`src/rtl/cr_xer_file_pkg.sv`:
```
// Shared widths, bit indices and helpers for the XER/CR state holder.
// Field/bit numbering is big-endian: bit 0 is the MSB.
package cr_xer_file_pkg;

  localparam int XER_WIDTH = 32;
  localparam int CR_WIDTH  = 32;
  localparam int CR0_WIDTH = 4;
  localparam int CR_FIELDS = 8;
  localparam int FXM_WIDTH = CR_FIELDS;

  localparam int XER_SO = 0;
  localparam int XER_OV = 1;
  localparam int XER_CA = 2;

  typedef logic [0:XER_WIDTH-1] xer_t;
  typedef logic [0:CR_WIDTH-1]  cr_t;
  typedef logic [0:FXM_WIDTH-1] fxm_t;
  typedef logic [0:CR0_WIDTH-1] crf_t;

  typedef struct packed {
    logic xer_v;
    logic cr_v;
    xer_t xer;
    cr_t  cr;
  } inflight_t;

  function automatic cr_t cr_merge(
    input cr_t base,
    input cr_t wd,
    input cr_t mask
  );
    return (base & ~mask) | (wd & mask);
  endfunction

  function automatic crf_t cr_field(
    input cr_t cr,
    input int  idx
  );
    return cr[CR0_WIDTH*idx +: CR0_WIDTH];
  endfunction

  function automatic logic xer_so(input xer_t x);
    return x[XER_SO];
  endfunction

endpackage

```
`src/rtl/cr_xer_file_if.sv`:
```
// Flag-output stage <-> XER/CR file bundle.
// master: flag-output stage, slave: cr_xer_file.
interface cr_xer_if;
  import cr_xer_file_pkg::*;

  logic stall;
  logic flush;
  logic xer_we;
  xer_t xer_wd;
  logic cr_we;
  cr_t  cr_wd;
  fxm_t cr_fxm;
  xer_t XERrd;
  cr_t  CRrd;
  xer_t xer_arch;
  cr_t  cr_arch;
  logic hazard;

  modport master (
    output stall, flush,
    output xer_we, xer_wd,
    output cr_we, cr_wd, cr_fxm,
    input  XERrd, CRrd,
    input  xer_arch, cr_arch,
    input  hazard
  );

  modport slave (
    input  stall, flush,
    input  xer_we, xer_wd,
    input  cr_we, cr_wd, cr_fxm,
    output XERrd, CRrd,
    output xer_arch, cr_arch,
    output hazard
  );

endinterface

```
`src/rtl/cr_fxm_expand.sv`:
```
// Expands an 8-bit mtcrf field mask to a 32-bit CR bit mask.
// fxm bit i covers CR[4i:4i+3].
module cr_fxm_expand
  import cr_xer_file_pkg::*;
(
  input  fxm_t fxm_i,
  output cr_t  mask_o
);

  for (genvar i = 0; i < CR_FIELDS; i++) begin : g_fld
    assign mask_o[CR0_WIDTH*i +: CR0_WIDTH] = {CR0_WIDTH{fxm_i[i]}};
  end

endmodule

```
`src/rtl/cr_xer_file.sv`:
```
// XER/CR architectural state with a one-deep in-flight entry.
// CR_XER_BYPASS_EN: forward the in-flight entry; else expose hazard.
module cr_xer_file
  import cr_xer_file_pkg::*;
(
  input  logic    clk,
  input  logic    rst_n,
  cr_xer_if.slave bus
);

  inflight_t p_q, p_d;
  xer_t      arch_xer_q, arch_xer_d;
  cr_t       arch_cr_q, arch_cr_d;

  cr_t  fxm_mask;
  cr_t  cr_base;
  xer_t xer_view;
  cr_t  cr_view;
  logic hazard;

  cr_fxm_expand u_fxm (
    .fxm_i  (bus.cr_fxm),
    .mask_o (fxm_mask)
  );

`ifdef CR_XER_BYPASS_EN
  // Views depend only on registers: no loop back into the flag stage.
  assign xer_view = p_q.xer_v ? p_q.xer : arch_xer_q;
  assign cr_view  = p_q.cr_v  ? p_q.cr  : arch_cr_q;
  assign cr_base  = cr_view;
  assign hazard   = 1'b0;
`else
  assign xer_view = arch_xer_q;
  assign cr_view  = arch_cr_q;
  assign cr_base  = arch_cr_q;
  assign hazard   = p_q.xer_v | p_q.cr_v;
`endif

  always_comb begin
    p_d        = p_q;
    arch_xer_d = arch_xer_q;
    arch_cr_d  = arch_cr_q;

    if (!bus.stall) begin
      if (p_q.xer_v) arch_xer_d = p_q.xer;
      if (p_q.cr_v)  arch_cr_d  = p_q.cr;
    end

    // flush kills valids even under stall; data is don't-care.
    if (bus.flush) begin
      p_d.xer_v = 1'b0;
      p_d.cr_v  = 1'b0;
    end else if (!bus.stall) begin
      p_d.xer_v = bus.xer_we;
      p_d.xer   = bus.xer_wd;
      p_d.cr_v  = bus.cr_we;
      p_d.cr    = cr_merge(cr_base, bus.cr_wd, fxm_mask);
    end
  end

  always_ff @(posedge clk or negedge rst_n) begin
    if (!rst_n) begin
      p_q        <= '0;
      arch_xer_q <= '0;
      arch_cr_q  <= '0;
    end else begin
      p_q        <= p_d;
      arch_xer_q <= arch_xer_d;
      arch_cr_q  <= arch_cr_d;
    end
  end

  assign bus.XERrd    = xer_view;
  assign bus.CRrd     = cr_view;
  assign bus.xer_arch = arch_xer_q;
  assign bus.cr_arch  = arch_cr_q;
  assign bus.hazard   = hazard;

endmodule
```
`src/flat_wrapper.sv`:
```
// flat-port wrapper written by rule: the top's interface ports become plain ports
module cr_xer_file_flat import cr_xer_file_pkg::*;
  (clk, rst_n, bus_stall, bus_flush, bus_xer_we, bus_xer_wd, bus_cr_we, bus_cr_wd, bus_cr_fxm, bus_XERrd, bus_CRrd, bus_xer_arch, bus_cr_arch, bus_hazard);
  cr_xer_if bus_i ();
  input  logic clk;
  input  logic rst_n;
  input wire logic [$bits(bus_i.stall)-1:0] bus_stall;
  input wire logic [$bits(bus_i.flush)-1:0] bus_flush;
  input wire logic [$bits(bus_i.xer_we)-1:0] bus_xer_we;
  input wire logic [$bits(bus_i.xer_wd)-1:0] bus_xer_wd;
  input wire logic [$bits(bus_i.cr_we)-1:0] bus_cr_we;
  input wire logic [$bits(bus_i.cr_wd)-1:0] bus_cr_wd;
  input wire logic [$bits(bus_i.cr_fxm)-1:0] bus_cr_fxm;
  output wire logic [$bits(bus_i.XERrd)-1:0] bus_XERrd;
  output wire logic [$bits(bus_i.CRrd)-1:0] bus_CRrd;
  output wire logic [$bits(bus_i.xer_arch)-1:0] bus_xer_arch;
  output wire logic [$bits(bus_i.cr_arch)-1:0] bus_cr_arch;
  output wire logic [$bits(bus_i.hazard)-1:0] bus_hazard;
  assign bus_i.stall = bus_stall;
  assign bus_i.flush = bus_flush;
  assign bus_i.xer_we = bus_xer_we;
  assign bus_i.xer_wd = bus_xer_wd;
  assign bus_i.cr_we = bus_cr_we;
  assign bus_i.cr_wd = bus_cr_wd;
  assign bus_i.cr_fxm = bus_cr_fxm;
  assign bus_XERrd = bus_i.XERrd;
  assign bus_CRrd = bus_i.CRrd;
  assign bus_xer_arch = bus_i.xer_arch;
  assign bus_cr_arch = bus_i.cr_arch;
  assign bus_hazard = bus_i.hazard;
  cr_xer_file u_core (.clk(clk), .rst_n(rst_n), .bus(bus_i));
endmodule
```
`config.mk`:
```
export PLATFORM = ihp-sg13g2
export DESIGN_NAME = cr_xer_file_flat
export DESIGN_NICKNAME = d
export VERILOG_FILES = /design/src/rtl/cr_xer_file_pkg.sv /design/src/rtl/cr_xer_file_if.sv /design/src/rtl/cr_fxm_expand.sv /design/src/rtl/cr_xer_file.sv /design/src/flat_wrapper.sv
export SDC_FILE = /design/constraint.sdc
export NUM_CORES = 1
export LEC_CHECK = 0
export BUFFER_PORTS_ARGS = -buffer_cell sg13g2_buf_4
export CELL_PAD_IN_SITES_DETAIL_PLACEMENT = 0
export CELL_PAD_IN_SITES_GLOBAL_PLACEMENT = 1
export CORE_MARGIN = 35
export CORE_UTILIZATION = 46
export CTS_BUF_LIST = sg13g2_buf_16
export DETAILED_ROUTE_END_ITERATION = 6
export PLACE_DENSITY_LB_ADDON = 0.1
export SKIP_LAST_GASP = 1
export SLEW_MARGIN = 20
export SYNTH_ARGS = -nofsm -noshare
export SYNTH_HDL_FRONTEND = slang
export SYNTH_SLANG_ARGS = --single-unit
```
`constraint.sdc`:
```
create_clock -name clk -period 1.4 [get_ports clk]
set_clock_uncertainty 0.1 [all_clocks]
set_input_delay 0.07 -clock clk [delete_from_list [all_inputs] [get_ports clk]]
set_output_delay 0.07 -clock clk [all_outputs]
set_load 0.005 [all_outputs]
```
==> flow_summary.toml, run 1 <==
[clocking]
postCtsSetupRepairBufs = 0
cts_buffers = 49
cts_max_level = 5
cts_tree = "done"
clockRootBuffer = "buf_16"
cts.repair.resized = 0
path_clk_slew_ps = 20
clk_latency_ps = 280
cts_sinks = 130
clock_path_buffers = 3

[timing]
fanout_violations = 1
finalWorstSetupSlack_ps = 179.7
setup_violations = 0
final-max-slew-violation-count = 0
min_period_over_period_pct = 87.17
clock.fmax_mhz = 819.4
relSlewSlack_pct = 88.99
tns_ps = 0
post-route-min-period_ps = 1220
hold_viol_final = 0
tightest_slew_ps = 276.2
rsz0062_at_grt = "false"

[logic_synthesis]
yosys.cell_types.count = 11
synthMuxAreaShare_pct = 27.79
avgSynthCellArea_um2 = 27.57
netlist_area_um2 = 10450
yosysWarnings = 1
synth_xor_area_share_pct = 0
synth_compound_area_share_pct = 0.1737
ys_seq_area_share_pct = 60.96
synth_comb_area_leader = "multiplexers"
ys_ff_latch = 130
syn_inst = 379
synth_simple_gate_area_share_pct = 0.7468
synthesis.nets = 457

[placed_design]
port_buffers = 206
gp_congestion = 0.5895
place_ws_ps = 288.7
dp_hpwl_um = 18780

[grt]
grt_pass1_wl_um = 35610
grt_max_degree = 17
antenna_found_initial = 0
grt_pass1_vias = 4341
grt_usage_pct = 6.715
globalRoute.totalOverflow = 0

[power]
leakage_nw = 570.2
peakVddDrop_v = 0.01329
powerDensity_nw_per_um2 = 1056

[setup_path]
critPathKind = "input pin to flip-flop"
start_kind = "input pin"
arrival_ps = 1280
r2r_cells = 3
cp-end-kind = "flip-flop"
cp_max_fo = 8
required_ps = 1460

[routing]
vias = 3737
vias_per_cell = 5.323
wirelength_um = 24760
drcViolationCount = 0
wl_per_cell_um = 35.26
wl_metal2_um = 13310
drt_first_pass_iters = 4
ant_nets = 0
metal3_length_um = 11310
drt-initial-drc-count = 100
top_layer = "Metal4"
wl_metal4_um = 126

[layout]
n_antenna_cell = 0
final_common_cell = "buf_4"
fin_nets = 780
drive_gt1_share_pct = 39.17
area_growth_pct = 58.72
nFillCells = 779
mostFrequentLayoutCells = "208 x buf_4, 160 x mux2_1, 130 x dfrbpq_1"

[floorplan]
tapCellCount = 0
die_y_um = 220.7
start_util_pct = 47.17
core_area_um2 = 22150
die_w_um = 220.7
rows = 39
pin_count = 207
die_area_um2 = 48710

[job]
drv_cap = 0

[status]
outcome = "complete, but fails checks"
violations = "fanout limit"

[hold_path]
hold_class = "input pin to flip-flop"
holdPathStages = 3
-- flip-flops by register name, summed over array words and instances (netlist names) --
signal	count
u_core.bus.CRrd	32
u_core.bus.XERrd	32
u_core.p_q	66
-- critical path: stages --
cell	delay, ps
dlygate4sd3_1	380
buf_4	100
nor2_2	230
buf_8	160
buf_2	150
mux2_1	190
-- through the flow --
stage	hold WS, ps	cells	cell area (um2)	power, mW	utilization [%]
5_1_grt	13.29	702	16580	18.19	74.87
6_report	8.431	702	16580	17.51	74.87
3_3_place_gp	114.6	555	12800	10.50	57.79
3_5_place_dp	119.4	557	12810	10.56	57.85
4_1_cts	2.430	703	16600	17.65	74.94
2_1_floorplan	22.72	379	10450	8.383	-
-- kinds of logic after synthesis --
family / Yosys count
muxes: 160
DFF: 130
buffers and inverters: 79
and+or+nand+nor: 8
AOI/OAI and AO/OA: 2
-- layout make-up --
type | instances | area [um2] | share of cell area (%)
clock inverter | 2 | 10.89 | 0.06565
clock buffer | 49 | 2223 | 13.40
sequential | 130 | 6369 | 38.41
timing repair buffer | 351 | 4981 | 30.04
multi-input combinational | 170 | 2999 | 18.09
-- synthesized netlist by cell type --
cell / number / share of area [%]
mux2_1: 160 / 28
dfrbpq_1: 130 / 61
buf_1: 64 / 4.4
buf_16: 12 / 5.2
buf_8: 3 / 0.68
a21oi_1: 2 / 0.17
nand2_1: 2 / 0.14
nand2b_1: 2 / 0.17
nor2b_2: 2 / 0.24
nor2_2: 1 / 0.10
or2_1: 1 / 0.087
-- layer usage --
metal	GRT usage (%)	up-vias
Metal5	0	-
Metal4	0.09811	0
Metal3	11.02	18
Metal2	16.28	1704
Metal1	-	2015
-- where the power goes --
group	internal, mW	switching [mW]	total [mW]
Sequential	6.67	0.696	7.37
Combinational	2.52	0.949	3.47
Clock	5.06	1.61	6.67
-- final timing paths --
path	slack, ps	startpoint	end
hold reg to reg	210	u_core.p_q[43]	u_core.bus.XERrd[11]
setup / recovery	180	bus_stall	u_core.p_q[4]
max in group asynchronous	770	rst_n	u_core.p_q[63]
setup reg to reg	320	u_core.bus.CRrd[4]	u_core.p_q[4]
hold / removal	8	bus_cr_fxm[4]	u_core.p_q[17]
min in group asynchronous	20	rst_n	u_core.p_q[50]
-- timing repair --
action                                  in CTS  in global routing
endpoints found under the setup margin       0                  1
hold buffers                                95                  0
hold endpoints to repair                    68                  0
(Power assumes the default switching activity.)
==> inputs of run 2 (changes only) <==
Settings changed: CORE_MARGIN 35 to 25.
==> run 2 against run 1 <==
Net effect: design area is 0.45% lower; combinational power is 4% lower; the flow still finishes with violations (fanout limit); fmax is 4.6% higher; largest cell class unchanged; largest power group unchanged; global-route usage is 0.67 points higher.
==> flow_summary.toml, run 2 (synthesis gave the netlist of run 1 again) <==
[status]
outcome = "complete, but fails checks"
violations = "fanout limit"

[placed_design]
place_ws_ps = 309.9
port_buffers = 206
dp_hpwl_um = 16710
gp_congestion = 0.5860

[hold_path]
hold_end = "u_core.p_q[18]"
holdPathStages = 3
worstHoldStart = "bus_cr_fxm[4]"
hold_class = "input pin to flip-flop"

[floorplan]
pin_count = 207
start_util_pct = 47.17
die_w_um = 200.7
die_y_um = 200.7
core_area_um2 = 22150
die_area_um2 = 40280
tapCellCount = 0
rows = 39

[layout]
regArea_um2 = 6369
area_growth_pct = 58.01
regMostFlops = "u_core.p_q"
n_antenna_cell = 0
multiInputGateArea_um2 = 2999
largest_reg_flops = 66
drive_gt1_share_pct = 38.29
final_common_cell = "buf_4"
mostFrequentLayoutCells = "207 x buf_4, 160 x mux2_1, 130 x dfrbpq_1"
nFillCells = 779
fin_nets = 778

[timing]
relSlewSlack_pct = 90.65
tns_ps = 0
fanout_violations = 1
post-route-min-period_ps = 1167
min_period_over_period_pct = 83.33
tightest_slew_ps = 234.4
rsz0062_at_grt = "false"
hold_viol_final = 0
finalWorstSetupSlack_ps = 233.4
final-max-slew-violation-count = 0
setup_violations = 0
clock.fmax_mhz = 857.2

[routing]
wirelength_um = 22150
ant_nets = 0
drt_first_pass_iters = 4
drcViolationCount = 0
drt-initial-drc-count = 113
wl_per_cell_um = 31.64
vias_per_cell = 5.246
vias = 3672

[clocking]
cts.repair.resized = 0
clk_latency_ps = 280
clock_path_buffers = 3
clockRootBuffer = "buf_16"
cts_buffers = 49
cts_tree = "done"
cts_sinks = 130
path_clk_slew_ps = 20
postCtsSetupRepairBufs = 0
cts_max_level = 5

[power]
powerDensity_nw_per_um2 = 1050
peakVddDrop_v = 0.01225
leakage_nw = 573.3

[setup_path]
timing.rr.end = "u_core.bus.XERrd[8]"
cp_max_fo = 8
ff2ff_setup_slack_ps = 330
required_ps = 1460
rr_startpoint = "u_core.p_q[65]"
arrival_ps = 1220
start_kind = "input pin"
cp-end-kind = "flip-flop"
r2r_cells = 3
cp-startpoint = "bus_stall"
critPathKind = "input pin to flip-flop"

[grt]
grt_usage_pct = 7.382
grt_pass1_wl_um = 32810
globalRoute.totalOverflow = 0
grt_max_degree = 17
grt_pass1_vias = 4291
antenna_found_initial = 0

[job]
drv_cap = 0
-- run 2: cell count changes in the layout (fill, tap and decap cells not counted) --
cell / change
buf_8: -1
dlygate4sd3_1: -3
buf_2: -5
buf_1: +8
buf_4: -1
-- run 2: report_power, final --
part	total [mW]	internal [mW]	switching, mW
logic	3.34	2.49	0.850
clock network	6.65	5.06	1.59
registers	7.36	6.67	0.681
total	17.3	14.2	3.12
-- run 2: cell type report --
class                   count  area share (%)
multi-input cells         170           18.17
flip-flops and latches    130           38.58
clock buffers              49           13.46
clock inverters             2         0.06595
repair buffers            349           29.72
-- run 2: worst max-delay path, stage by stage --
cell,delay (ps)
dlygate4sd3_1,380
buf_4,100
nor2_2,90
buf_2,150
buf_1,220
mux2_1,210
-- run 2: through the flow --
stage | hold slack [ps] | utilization (%) | std cells | instance area, um2 | total power, mW
after global placement | 112.2 | 57.74 | 558 | 12790 | 10.40
final | 11.20 | 74.53 | 700 | 16510 | 17.34
after detailed placement | 113.6 | 57.74 | 558 | 12790 | 10.46
after global routing | 5.732 | 74.53 | 700 | 16510 | 17.99
after floorplan | 22.72 | - | 379 | 10450 | 8.383
after CTS | 0.6329 | 74.53 | 700 | 16510 | 17.50
-- run 2: repair_timing --
item / in CTS / in global routing
hold endpoints to repair: 68 / 1
hold buffers: 91 / 1
setup endpoints to repair: 0 / 1
-- run 2: worst max path at each step --
stage,depth (start not counted),to
after global placement,3,u_core.bus.XERrd[10]
after floorplan,4,u_core.bus.CRrd[0]
after detailed placement,3,u_core.bus.XERrd[10]
after CTS,6,u_core.p_q[65]
after global routing,6,u_core.p_q[16]
final,6,u_core.p_q[15]
-- run 2: layer usage --
layer   up-vias  share of wire, %  global-route usage, %  wire, um
Metal5        -                 0                      0         0
Metal2     1657                55                  18.53     12140
Metal1     2013                 -                      -         -
Metal4        0             0.036                      0         8
Metal3        2                45                  11.73      9999
